--- config.mk ---
export PLATFORM = asap7
export DESIGN_NAME = jtframe_mailbox
export DESIGN_NICKNAME = d
export VERILOG_FILES = /design/src/rtl/jtframe_mailbox.sv
export SDC_FILE = /design/constraint.sdc
export NUM_CORES = 1
export LEC_CHECK = 0
export BUFFER_PORTS_ARGS = -buffer_cell BUFx2_ASAP7_75t_R
export CAP_MARGIN = 5
export CELL_PAD_IN_SITES_DETAIL_PLACEMENT = 0
export CELL_PAD_IN_SITES_GLOBAL_PLACEMENT = 2
export CORE_UTILIZATION = 25
export CORNER = BC
export DETAILED_ROUTE_END_ITERATION = 6
export PLACE_DENSITY = 0.59
export SLEW_MARGIN = 40
export SYNTH_ARGS = -nofsm -noshare
export SYNTH_HDL_FRONTEND = slang
export SYNTH_SLANG_ARGS = --single-unit
--- constraint.sdc ---
# times in ps, capacitances in fF
create_clock -name clk -period 430 [get_ports clk]
set_clock_uncertainty 5 [all_clocks]
set_input_delay 86 -clock clk [delete_from_list [all_inputs] [get_ports clk]]
set_output_delay 86 -clock clk [all_outputs]
set_load 1 [all_outputs]
--- src/rtl/jtframe_mailbox.sv ---
// jtframe_mailbox: bidirectional main/sound CPU mailbox with NMI gating and overflow flags
module jtframe_mailbox_fifo #(
  parameter int DW = 8,
  parameter int AW = 2,
  parameter int LATCH = 0,
  parameter logic [DW-1:0] EMPTY_VAL = {DW{1'b1}}
) (
  input  logic          clk,
  input  logic          rst,
  input  logic [DW-1:0] din,
  input  logic          wr,
  input  logic          rd,
  output logic [DW-1:0] dout,
  output logic          empty,
  output logic          full,
  output logic [AW:0]   cnt,
  output logic          ovf_ev
);
  localparam int IW = AW > 0 ? AW : 1;
  localparam logic [AW:0] MSB = (AW+1)'(1) << AW;
  logic [DW-1:0] mem [2**AW];
  logic [AW:0]   wptr, rptr, wlast;
  logic [IW-1:0] wa, ra, la;
  logic          push, pop;
  assign wlast  = wptr - (AW+1)'(1);
  assign wa     = AW == 0 ? '0 : IW'(wptr);
  assign ra     = AW == 0 ? '0 : IW'(rptr);
  assign la     = AW == 0 ? '0 : IW'(wlast);
  assign empty  = wptr == rptr;
  assign full   = (wptr ^ rptr) == MSB;
  assign cnt    = wptr - rptr;
  assign push   = wr & (~full | rd);
  assign pop    = rd & ~empty;
  assign ovf_ev = wr & full & ~rd;
  assign dout   = empty ? EMPTY_VAL : mem[ra];
  // pointer update; a pop on a full FIFO frees the slot the concurrent push takes
  always_ff @(posedge clk or posedge rst)
    if (rst) begin
      wptr <= '0;
      rptr <= '0;
    end else begin
      if (push) wptr <= wptr + (AW+1)'(1);
      if (pop) rptr <= rptr + (AW+1)'(1);
    end
  // storage, unreset; in latch mode an overflowing write replaces the newest entry
  always_ff @(posedge clk)
    if (push) mem[wa] <= din;
    else if (ovf_ev && LATCH != 0) mem[la] <= din;
endmodule

module jtframe_mailbox #(
  parameter int DW = 8,
  parameter int AW = 2,
  parameter int LATCH = 0,
  parameter logic [DW-1:0] EMPTY_VAL = {DW{1'b1}}
) (
  input  logic          clk,
  input  logic          rst,
  input  logic [DW-1:0] main_din,
  input  logic          main_wr,
  input  logic          main_rd,
  output logic [DW-1:0] main_dout,
  output logic          main_empty,
  output logic          main_full,
  input  logic [DW-1:0] snd_din,
  input  logic          snd_wr,
  input  logic          snd_rd,
  output logic [DW-1:0] snd_dout,
  output logic          snd_empty,
  output logic          snd_full,
  output logic [AW:0]   m2s_cnt,
  output logic [AW:0]   s2m_cnt,
  input  logic          nmi_set,
  input  logic          nmi_clr,
  output logic          nmi_n,
  output logic [1:0]    ovf,
  input  logic          ovf_clr
);
  logic m2s_ev, s2m_ev, nmi_en;
  jtframe_mailbox_fifo #(.DW(DW), .AW(AW), .LATCH(LATCH), .EMPTY_VAL(EMPTY_VAL)) u_m2s (
    .clk(clk), .rst(rst), .din(main_din), .wr(main_wr), .rd(snd_rd), .dout(snd_dout),
    .empty(snd_empty), .full(main_full), .cnt(m2s_cnt), .ovf_ev(m2s_ev)
  );
  jtframe_mailbox_fifo #(.DW(DW), .AW(AW), .LATCH(LATCH), .EMPTY_VAL(EMPTY_VAL)) u_s2m (
    .clk(clk), .rst(rst), .din(snd_din), .wr(snd_wr), .rd(main_rd), .dout(main_dout),
    .empty(main_empty), .full(snd_full), .cnt(s2m_cnt), .ovf_ev(s2m_ev)
  );
  // sticky overflow flags, a fresh overflow beats a clear; NMI enable where clear beats set
  always_ff @(posedge clk or posedge rst)
    if (rst) begin
      ovf    <= 2'b00;
      nmi_en <= 1'b0;
      nmi_n  <= 1'b1;
    end else begin
      ovf    <= (ovf & {2{~ovf_clr}}) | {s2m_ev, m2s_ev};
      nmi_en <= ~nmi_clr & (nmi_set | nmi_en);
      nmi_n  <= ~(nmi_en & ~snd_empty);
    end
endmodule

Word-level counts from Yosys, hierarchy flattened

Memory sizes are Yosys's and may differ from the RTL's.
Index checks and enable logic that the tools add are counted.

Output and inout port bits: 29
Register bits: 16
Memory bits (writable): 64
Memories kept: 2

Muxes and demuxes: 6
Eq/ne operators: 4
$add $sub $neg: 6
Bitwise operators: 26

Memories:

| memory    | words | bits a word | read ports | clocked after Yosys merged registers in | write ports | RTL line | text |
|---|---|---|---|---|---|---|---|
| u_m2s.mem | 4     | 8           | 1          | 0                                       | 1           | 21       | `logic [DW-1:0] mem [2**AW];` |
| u_s2m.mem | 4     | 8           | 1          | 0                                       | 1           | 21       |  |

Operators with widths:

| operator            | count |
|---|---|
| $mux 8              | 2 |
| $add 3x1->3 const B | 4 |
| $and 1x1->1         | 10 |
| $not 1->1           | 9 |
| $eq 3x3->1          | 2 |
| $eq 3x3->1 const B  | 2 |
| $sub 3x3->3         | 2 |
| $xor 3x3->3         | 2 |
| $mux 1              | 4 |
| $or 1x1->1          | 3 |
| $and 2x2->2         | 1 |
| $or 2x2->2          | 1 |

Longest topological paths before layout

Gate-level depths: netlist of the first run.

Word-level depth: 7
Mapped depth: 7
Gate-level depth less buffers: 6

Hierarchy

A second synthesis of the first run with hierarchy kept.

Cells, all modules: 447
Area, all modules: 59.209 µm²

Modules (own cells, without submodules):

| module               | sequential area each (µm²) | times used | cells each | area each (µm²) |
|---|---|---|---|---|
| jtframe_mailbox_fifo | 11.606                     | 2          | 216        | 28.460 |
| jtframe_mailbox      | 1.516                      | 1          | 15         | 2.289 |

Least setup slack after synthesis of the first run

No wires, ideal clock.

Path type: reg-to-output
Start point: reg u_s2m.rptr[1]
End point: out main_dout[5]
Arrival time: 171.6 ps
Data required time: 339.0 ps
Path buffers: 2
Stages on the path, launching flop included: 7
Slack: 167.4 ps
Path through: DFFASRHQNx1 -> BUFx4f -> INVx2 -> BUFx2 -> NAND2x1 -> OA211x2 -> OR3x1

Cells in the longest elaborated chain, start to end: 2
Elaborated cells between the ends (all ways): 3

RTL lines:

| element                                   | RTL line | text |
|---|---|---|
| from (decl)                               | 22       | `logic [AW:0] wptr, rptr, wlast;` |
| from (signal assigned)                    | 43       | `if (pop) rptr <= rptr + (AW+1)'(1);` |
| $mem_v2 4x8 or $eq 3x3->1 (tied branches) | -        |  |
| $mux 8 *                                  | 35       | `assign dout = empty ? EMPTY_VAL : mem[ra];` |
| to (decl)                                 | 62       | `output logic [DW-1:0] main_dout,` |

Mark *: on every way between the ends. The rest lies on a longest branch, timed or not.

Worst setup path after layout of the first run

Start point: reg u_m2s.rptr[0]
End point: out m2s_cnt[2]

Cells in the longest elaborated chain, start to end: 1

RTL lines:

| element                | RTL line | text |
|---|---|---|
| from (decl)            | 22       |  |
| from (signal assigned) | 43       |  |
| $sub 3x3->3            | 31       | `assign cnt = wptr - rptr;` |
| to (decl)              | 71       | `output logic [AW:0] m2s_cnt,` |

Every way passes these cells.

==> results of run 1 <==
==> layout make-up <==
type,instances,area (um2)
Fill cell,1082,165
Multi-Input combinational cell,274,29.3
Sequential cell,80,24.7
Timing Repair Buffer,55,4.04
Tap cell,112,3.27
Inverter,55,2.52
Clock buffer,12,1.66
Tie cell,16,0.700
Clock inverter,4,0.583
==> per-stage QoR <==
step	area [um2]	total power (W)	setup WS (ps)	hold slack (ps)
global placement	64.6	0.00171	143	31.6
floorplan	60.0	0.00153	167	30.9
finish	66.8	0.00191	84.9	31.8
global route	66.8	0.00198	72.8	31.3
CTS	66.8	0.00192	81.9	32.0
detailed placement	64.6	0.00171	139	31.9
==> critical path: stages, from the launching register on <==
cell and delay (ps):
DFFASRHQNx1 61, INVx1 59, NAND2x1 17, FAx1 23, XNOR2x2 30, BUFx2 14
==> cell families (layout without fill, tap and decap cells) <==
kind of cell	count (synthesis)	count (layout)	share of synthesized area
AO/OA/AOI/OAI	117	117	0.223
AND/OR/NAND/NOR	133	133	0.204
buffers and inverters	85	126	0.0884
adder cells (fa/ha/maj)	2	2	0.00688
XOR/XNOR	22	22	0.0604
flip-flops	80	80	0.417
other	1	16	0.000737
==> registers in the layout, summed over array words and instances, names as in the netlist <==
name / count
u_s2m.rptr: 3
u_s2m.wptr: 3
ovf: 2
nmi_en: 1
nmi_n: 1
u_m2s.wptr: 3
u_m2s.rptr: 3
u_s2m.mem: 32
u_m2s.mem: 32
==> worst max path at each step <==
stage | startpoint | end | slack (ps) | cells past startpoint
2_1_floorplan | u_s2m.rptr[1] | main_dout[5] | 167 | 6
3_3_place_gp | u_m2s.rptr[0] | m2s_cnt[2] | 143 | 5
3_5_place_dp | u_m2s.rptr[0] | m2s_cnt[2] | 139 | 5
4_1_cts | u_m2s.rptr[0] | m2s_cnt[2] | 82 | 5
5_1_grt | u_m2s.rptr[0] | m2s_cnt[2] | 73 | 5
6_report | u_m2s.rptr[0] | m2s_cnt[2] | 85 | 5
==> per-layer routing <==
layer | routed length [um] | global-route usage | vias up | part of all wire
M2 | 601 | 0.130 | 2229 | 0.46
M5 | 40 | 0.0178 | 0 | 0.031
M1 | - | - | 1554 | -
M6 | 0 | 0 | 0 | 0
M7 | 0 | 0 | - | 0
M4 | 74 | 0.0167 | 41 | 0.057
M3 | 587 | 0.0957 | 139 | 0.45
==> where the power goes <==
part	leakage [nW]	total [W]	switching, W	internal (W)
clock	1.70	0.000216	0.000110	0.000106
combinational	24.9	0.00104	0.000483	0.000558
sequential	11.7	0.000649	0.000116	0.000533
==> cell usage in the layout, fill, tap and decap left out, drive strengths merged, types with 17 or more instances in the layout <==
cell / count
BUF: 67
OR3: 37
AND3: 27
DFFHQN: 64
OA211: 32
AO21: 32
AOI21: 17
NAND2: 54
OAI22: 18
INV: 58
OA21: 17
XNOR2: 17
==> metrics.txt, run 1 <==
hold depth 1; chip height about 17 um; ys async rst share 0.200; gpl congestion about 0.54; DR DRC count 0; P_leak about 38 nW; CTS tree done; Synth area leader DFFHQNx1; final WL between 1 and 1.5 mm; Initial DRT Pass Iterations 3; dpl cells 592; Antenna Nets Post-Route 0; Worst R2R Start u_m2s.rptr[1]; number of port buffers 53; #FFs+latches synth 80; wire length of the first global-routing pass 1.97 mm; synthesized area 59.4 um2; share of layout cells above drive strength 1 0.347; Req. time, crit path ~340 ps; largest net degree at the start of global routing 23; Die X 17.4 um; initial core utilization 0.256; Fmax 2.90 GHz; cell with the most instances after synthesis DFFHQNx1; Diodes inserted 0; Overflow after GRT 0; crit path kind flip-flop to output port; Iter 0 DRT Violations 81; Syn-to-layout area delta 12.6%; Synth Flop Type DFFHQNx1; core area approximately 230 um2; synth warn 1; Die Area just over 300 um2; reg2reg path depth 4; via density per instance ~6.5; synth cell count leaders DFFHQNx1 (64), INVx1 (51), NAND2x1 (50), OR3x1 (37), OA211x2 (32); CP startpoint kind flip-flop; Hold Path End u_m2s.mem[2][2]; Worst-Margin Slew about 120 ps; CTS Hold Buffers Added 0; Min-Delay Startpoint u_m2s.mem[2][2]; DR vias roughly 4000; Synth cell types 32; Worst-path clk slew approximately 22 ps; PwrDens 28500 mW/mm2; num ports 54; Critical Path End Type output port; area share of the largest cell type after synthesis 0.314; Worst slew margin 0.635; Clock Latency Late Sink slightly below 50 ps; RSZ-0062 raised after global routing no; hpwl dp about 960 um; RR Endpoint u_m2s.mem[2][2]; Longest Clk Path Bufs 2; total global-route track usage 0.0528; final setup vio count 0; HP Class flip-flop to flip-flop; period utilization 0.803; Layout Cells excl Fill around 600; Max Cap Viol 0; # nets final roughly 520; post-synthesis cell count 440; clock sinks 80; H-tree depth 3; crit path time final 345 ps; cts bufs inserted 9; Worst VDD drop 6160 uV; Synth area leaders DFFHQNx1 (31%), DFFASRHQNx1 (10%), NAND2x1 (7.4%); Crit Path Max Fanout 17; vias in the first global route about 3700; outcome completed; arrival time at the worst endpoint ~250 ps; Core Util, Final 0.288; Fin Setup TNS 0 ps; sequential share of the synthesized area 0.417; Slew Viols, Final 0; CTS root buf BUFx4; setup bufs post-CTS 0; average size of a mapped cell ~0.13 um2; num rows 56; Reg2Reg Setup Slack 156 ps; wire length per cell 2.14 um; quantity of gates resized following cts 0; final hold vios 0
No activity file was read; power rests on OpenSTA's default activity.
==> run 2: changes to the inputs <==
clock period = 340 ps   (was 430 ps; I/O delays follow)
==> metrics.txt, run 2 (same netlist as run 1, synthesis figures left out) <==
setup bufs post-CTS 0 (unchanged); P_leak 37.6 nW (was 38.3 nW); CP startpoint kind flip-flop (unchanged); post-route cell area 66.0 um2 (was 66.8 um2); hpwl dp 965 um (was 957 um); Worst-path clk slew 19 ps (was 22 ps); final setup vio count 0 (unchanged); Min-Delay Startpoint nmi_clr (was u_m2s.mem[2][2]); CTS tree done (unchanged); largest net degree at the start of global routing 23 (unchanged); sw power 0.000890 W (was 0.000709 W); PwrDens 35500 mW/mm2 (was 28500 mW/mm2); H-tree depth 3 (unchanged); M2 WL 575 um (was 601 um); wire length of the first global-routing pass 1.98 mm (was 1.97 mm); Int Pwr 0.00146 W (was 0.00120 W); Iter 0 DRT Violations 81 (unchanged); part of the power in registers 0.351 (was 0.341); Fmax around 3.1 GHz; via density per instance 6.50 (was 6.52); crit path kind flip-flop to output port (unchanged); Overflow after GRT 0 (unchanged); Worst-Margin Slew 113 ps (was 117 ps); Worst R2R Start u_m2s.rptr[1] (unchanged); cts bufs inserted 9 (unchanged); Longest Clk Path Bufs 2 (unchanged); outcome completed (unchanged); CTS Hold Buffers Added 0 (unchanged); DR WL M3 596 um (was 587 um); Slowest-stage cell, CP DFFASRHQNx1 (unchanged); Highest Signal Layer M5 (unchanged); Die X 17.4 um (unchanged); Largest regs u_m2s.mem (32), u_s2m.mem (32) (unchanged); chip height 17.4 um (unchanged); Fin Setup TNS 0 ps (unchanged); Die Area 303 um2 (unchanged); HP Class primary input to flip-flop (was flip-flop to flip-flop); Layout Cells excl Fill 607 (was 608); quantity of gates resized following cts 0 (unchanged); Critical Path Max Stage Delay 75 ps (was 61 ps); Clock Latency Late Sink 49 ps (about the same); wire length per cell 2.13 um (was 2.14 um); Syn-to-layout area delta 11.2% (was 12.6%); Reg2Reg Setup Slack 68 ps (was 156 ps); Hold Path End nmi_en (was u_m2s.mem[2][2]); Slew Viols, Final 0 (unchanged); final hold vios 0 (unchanged); vias in the first global route 3651 (was 3689); DR vias 3948 (was 3963); crit-path cells XNOR2x2 > AND3x1 > OR3x1 > BUFx2 (was INVx1 > NAND2x1 > FAx1 > XNOR2x2 > BUFx2); Core Util, Final 0.285 (was 0.288); CTS root buf BUFx4 (unchanged); DR WL M4 77 um (was 74 um); num rows 56 (unchanged); clock sinks 80 (unchanged); final WL 1.29 mm (was 1.30 mm); Worst VDD drop 8170 uV (was 6160 uV); combinational power share 0.560 (was 0.546); num ports 54 (unchanged); gpl congestion 0.528 (was 0.535); share of layout cells above drive strength 1 0.345 (was 0.347); Diodes inserted 0 (unchanged); switching share of total power 0.380 (was 0.372); Buf/Inv on CP 1 (was 2); commonest cells after routing, fill and taps aside DFFHQNx1 (64), BUFx2 (54), INVx1 (51) (unchanged); total global-route track usage 0.0530 (was 0.0528); number of port buffers 53 (unchanged); area post-placement 64.6 um2 (unchanged); arrival time at the worst endpoint 247 ps (was 254 ps); Critical Path End Type output port (unchanged); RR Endpoint u_m2s.wptr[0] (was u_m2s.mem[2][2]); Antenna Nets Post-Route 0 (unchanged); Max Cap Viol 0 (unchanged); Crit Path Max Fanout 13 (was 17); dpl ws 72.8 ps (was 139 ps); initial core utilization 0.256 (unchanged); RSZ-0062 raised after global routing no (unchanged); most common cell after layout, fill and taps aside DFFHQNx1 (unchanged); period utilization 0.941; Worst slew margin 0.647 (was 0.635); hold depth 2 (was 1); Req. time, crit path 267 ps (was 339 ps); dpl cells 592 (unchanged); Top delay family on crit path flip-flops (was buffers and inverters); reg2reg path depth 4 (unchanged); DR DRC count 0 (unchanged); # nets final 518 (unchanged); final worst slack 19.9 ps (was 84.9 ps); Initial DRT Pass Iterations 2 (was 3); core area 232 um2 (unchanged); Clock power frac 0.089 (was 0.113); crit path time final 320 ps
run 2: final cells by class:
cell class	instances	area, um2
Clock inverter	5	0.408
Inverter	55	2.52
Sequential cell	80	24.7
Tie cell	16	0.700
Tap cell	112	3.27
Clock buffer	10	0.991
Timing Repair Buffer	55	4.04
Fill cell	1061	166
Multi-Input combinational cell	274	29.3
run 2: worst max path at each step:
stage,from,endpoint,slack (ps),cells after the start
final,u_m2s.rptr[1],snd_dout[4],20,4
after global routing,u_m2s.rptr[1],snd_dout[1],12,4
after floorplan,u_s2m.rptr[1],main_dout[5],95,6
after CTS,u_m2s.rptr[1],snd_dout[4],20,4
after detailed placement,u_m2s.rptr[1],u_m2s.wptr[0],73,4
after global placement,u_m2s.rptr[1],u_m2s.wptr[0],74,4
run 2: power groups by stage:
| stage | sequential (W) | clock (W) | combinational (W) |
|---|---|---|---|
| global placement | 0.000839 | 0 | 0.00132 |
| detailed placement | 0.000839 | 0 | 0.00132 |
| floorplan | 0.000798 | 0 | 0.00113 |
| CTS | 0.000825 | 0.000217 | 0.00133 |
| finish | 0.000823 | 0.000209 | 0.00131 |
| global route | 0.000836 | 0.000227 | 0.00138 |
run 2: metrics by stage:
| stage | hold WS [ps] | total power [W] |
|---|---|---|
| after floorplan | 30.9 | 0.00193 |
| after global placement | 31.9 | 0.00216 |
| after detailed placement | 32.0 | 0.00216 |
| after CTS | 13.6 | 0.00237 |
| after global routing | 12.8 | 0.00244 |
| final | 16.8 | 0.00235 |
run 2: layer usage:
| metal | vias to the layer above | track usage |
|---|---|---|
| M5 | 0 | 0.0168 |
| M2 | 2204 | 0.127 |
| M4 | 39 | 0.0178 |
| M6 | 0 | 0 |
| M7 | - | 0 |
| M1 | 1555 | - |
| M3 | 150 | 0.0984 |
==> run 3: changes to the inputs <==
GPL_TIMING_DRIVEN = 0   (was not set)
SYNTH_HIERARCHICAL = 1   (was not set)
SYNTH_MINIMUM_KEEP_SIZE = 0   (was not set)
clock period = 410 ps   (was 340 ps; I/O delays follow)
==> metrics.txt, run 3 <==
commonest cells after routing, fill and taps aside BUFx2 (74), DFFHQNx1 (64), INVx1 (54) (was DFFHQNx1 (64), BUFx2 (54), INVx1 (51)); Adder-Cell Fraction of Synth Area 0.00689 (was 0.00688); number of port buffers 51 (was 53); synth warn 34 (was 1); Clock Latency Late Sink 48 ps (was 49 ps); Slowest-stage cell, CP DFFASRHQNx1 (unchanged); chip height 17.4 um (about the same); CP startpoint kind flip-flop (unchanged); Synth area leaders DFFHQNx1 (32%), DFFASRHQNx1 (10%), NAND2x1 (7.4%) (was DFFHQNx1 (31%), DFFASRHQNx1 (10%), NAND2x1 (7.4%)); quantity of gates resized following cts 0 (unchanged); CTS tree done (unchanged); PwrDens 29500 mW/mm2 (was 35500 mW/mm2); largest family of logic cells by synthesized area compound AO/OA/AOI/OAI gates (unchanged); most used cell, CP BUFx2; FILL cells 1134 (was 1061); total global-route track usage 0.0572 (was 0.0530); via density per instance 6.33 (was 6.50); post-synthesis simple-gate area fraction 0.207 (was 0.204); area post-placement 66.8 um2 (was 64.6 um2); clock sinks 80 (unchanged); Top delay family on crit path buffers and inverters (was flip-flops); HP Class primary input to flip-flop (unchanged); #FFs+latches synth 80 (unchanged); num rows 56 (unchanged); Initial DRT Pass Iterations 4 (was 2); Fmax around 3.0 GHz; cts bufs inserted 9 (unchanged); vias in the first global route 3831 (was 3651); synth cell count leaders DFFHQNx1 (64), INVx1 (54), NAND2x1 (50), OR3x1 (38) (was DFFHQNx1 (64), INVx1 (51), NAND2x1 (50), OR3x1 (37), OA211x2 (32)); Synth cell types 29 (was 32); post-route cell area 68.4 um2 (was 66.0 um2); Iter 0 DRT Violations 53 (was 81); post-synthesis cell count 447 (was 440); crit path kind flip-flop to output port (unchanged); arrival time at the worst endpoint 251 ps (was 247 ps); Overflow after GRT 0 (unchanged); Diodes inserted 0 (unchanged); cell with the most instances after synthesis DFFHQNx1 (unchanged); Die X 17.4 um (about the same); largest net degree at the start of global routing 14 (was 23); final hold vios 0 (unchanged); Longest Clk Path Bufs 2 (unchanged); hpwl dp 1.06 mm (was 965 um); initial core utilization 0.255 (was 0.256); DR vias 4044 (was 3948); ys async rst share 0.200 (unchanged); period utilization 0.825; core area 232 um2 (unchanged); wire length of the first global-routing pass 2.11 mm (was 1.98 mm); Buf/Inv on CP 3 (was 1); outcome completed (unchanged); sequential share of the synthesized area 0.418 (was 0.417); DR DRC count 0 (unchanged); H-tree depth 3 (unchanged); Worst slew margin 0.815 (was 0.647); Worst VDD drop 4610 uV (was 8170 uV); Req. time, crit path 323 ps (was 267 ps); Slew Viols, Final 0 (unchanged); crit path time final 338 ps; P_leak 40.0 nW (was 37.6 nW); num ports 54 (unchanged); CTS Hold Buffers Added 0 (unchanged); wire length per cell 2.19 um (was 2.13 um); Layout Cells excl Fill 639 (was 607); Critical Path End Type output port (unchanged); Antenna Nets Post-Route 0 (unchanged); Synth Flop Type DFFHQNx1 (unchanged); Pwr Total 0.00202 W (was 0.00235 W); RSZ-0062 raised after global routing no (unchanged); Max Cap Viol 0 (unchanged); Compound-Gate Fraction of Synth Area 0.218 (was 0.223); final WL 1.40 mm (was 1.29 mm); average size of a mapped cell 0.132 um2 (was 0.135 um2); Min Hold Slack 29.9 ps (was 16.8 ps); Worst-Margin Slew 59.2 ps (was 113 ps); area share of the largest cell type after synthesis 0.315 (was 0.314); Critical Path Max Stage Delay 54 ps (was 75 ps); Die Area 302 um2 (was 303 um2); CTS root buf BUFx4 (unchanged); dpl cells 623 (was 592); Largest regs u_m2s/mem (32), u_s2m/mem (32) (was u_m2s.mem (32), u_s2m.mem (32)); final setup vio count 0 (unchanged); xor/xnor share of the synthesized area 0.0606 (was 0.0604); Syn-to-layout area delta 15.6% (was 11.2%); crit-path cells INVx1 > BUFx2 > NAND2x1 > FAx1 > XNOR2x2 > BUFx2 (was XNOR2x2 > AND3x1 > OR3x1 > BUFx2); setup bufs post-CTS 0 (unchanged); Worst-path clk slew 20 ps (was 19 ps); Fin Setup TNS 0 ps (unchanged); synthesized area 59.2 um2 (was 59.4 um2); most common cell after layout, fill and taps aside BUFx2 (was DFFHQNx1); gpl congestion 0.527 (was 0.528); Crit Path Max Fanout 10 (was 13); # nets final 549 (was 518); share of layout cells above drive strength 1 0.345 (about the same); Synth area leader DFFHQNx1 (unchanged)
[run 3: cell types whose count changed after synthesis, sizes merged, moves of 2 or more]
cell,change
AO21,+2
AND2,+3
TIEHI,+2
INV,+3
OAI22,-2
[run 3: stage by stage]
stage	setup WS, ps	utilization
after CTS	67.5	0.295
after global routing	58.6	0.295
after detailed placement	125	0.288
final	71.6	0.295
after floorplan	156	-
after global placement	123	0.288
[run 3: path summary, 6_finish.rpt]
check                                        to  slack [ps]       startpoint  cells past startpoint
worst max-delay path                 s2m_cnt[2]          72    u_s2m/rptr[0]                      6
worst min-delay path                     nmi_en          30          nmi_clr                      2
worst max register to register    u_m2s/wptr[0]         200    u_m2s/wptr[0]                      7
worst min register to register  u_s2m/mem[2][6]          32  u_s2m/mem[2][6]                      1
max in group asynchronous                 nmi_n         346              rst                      2
min in group asynchronous                ovf[1]          30              rst                      2
[run 3: kinds of logic (layout without fill, tap and decap cells)]
group / after synthesis / after routing
fa+ha+maj: 2 / 2
xor+xnor: 22 / 22
buf+inv: 88 / 155
flops: 80 / 80
simple gates: 135 / 135
other cells: 3 / 16
compound gates: 117 / 117
[run 3: layout make-up]
| class | instances | area [um2] | share of cell area |
|---|---|---|---|
| plain buffers | 30 | 2.54 | 0.0371 |
| clock buffers | 12 | 1.34 | 0.0196 |
| clock inverters | 4 | 0.335 | 0.00490 |
| inverters | 58 | 2.65 | 0.0388 |
| multi-input cells | 276 | 29.2 | 0.426 |
| flip-flops and latches | 80 | 24.7 | 0.361 |
| well taps | 112 | 3.27 | 0.0477 |
| tie cells | 16 | 0.700 | 0.0102 |
| repair buffers | 51 | 3.72 | 0.0543 |
[run 3: power breakdown]
group / internal (W) / switching [W] / total [W] / leakage (nW)
Clock: 0.0000834 / 0.000109 / 0.000192 / 1.28
Sequential: 0.000560 / 0.000101 / 0.000660 / 11.7
Combinational: 0.000616 / 0.000551 / 0.00117 / 27.1
Total: 0.00126 / 0.000761 / 0.00202 / 40.0
[run 3: routing by layer]
metal	track usage	vias up	routed length, um
M1	-	1616	-
M2	0.134	2238	619
M3	0.111	159	676
M4	0.0183	31	69
M5	0.0158	0	35
M6	0	0	0
M7	0	-	0
[run 3: worst register-to-register path: cells and delay by family, from the launching register on]
kind                      cells  stage delay (ps)
buffers and inverters         3               47
DFF                           1               44
xor gates and xnor gates      2               42
and+or+nand+nor               2               61
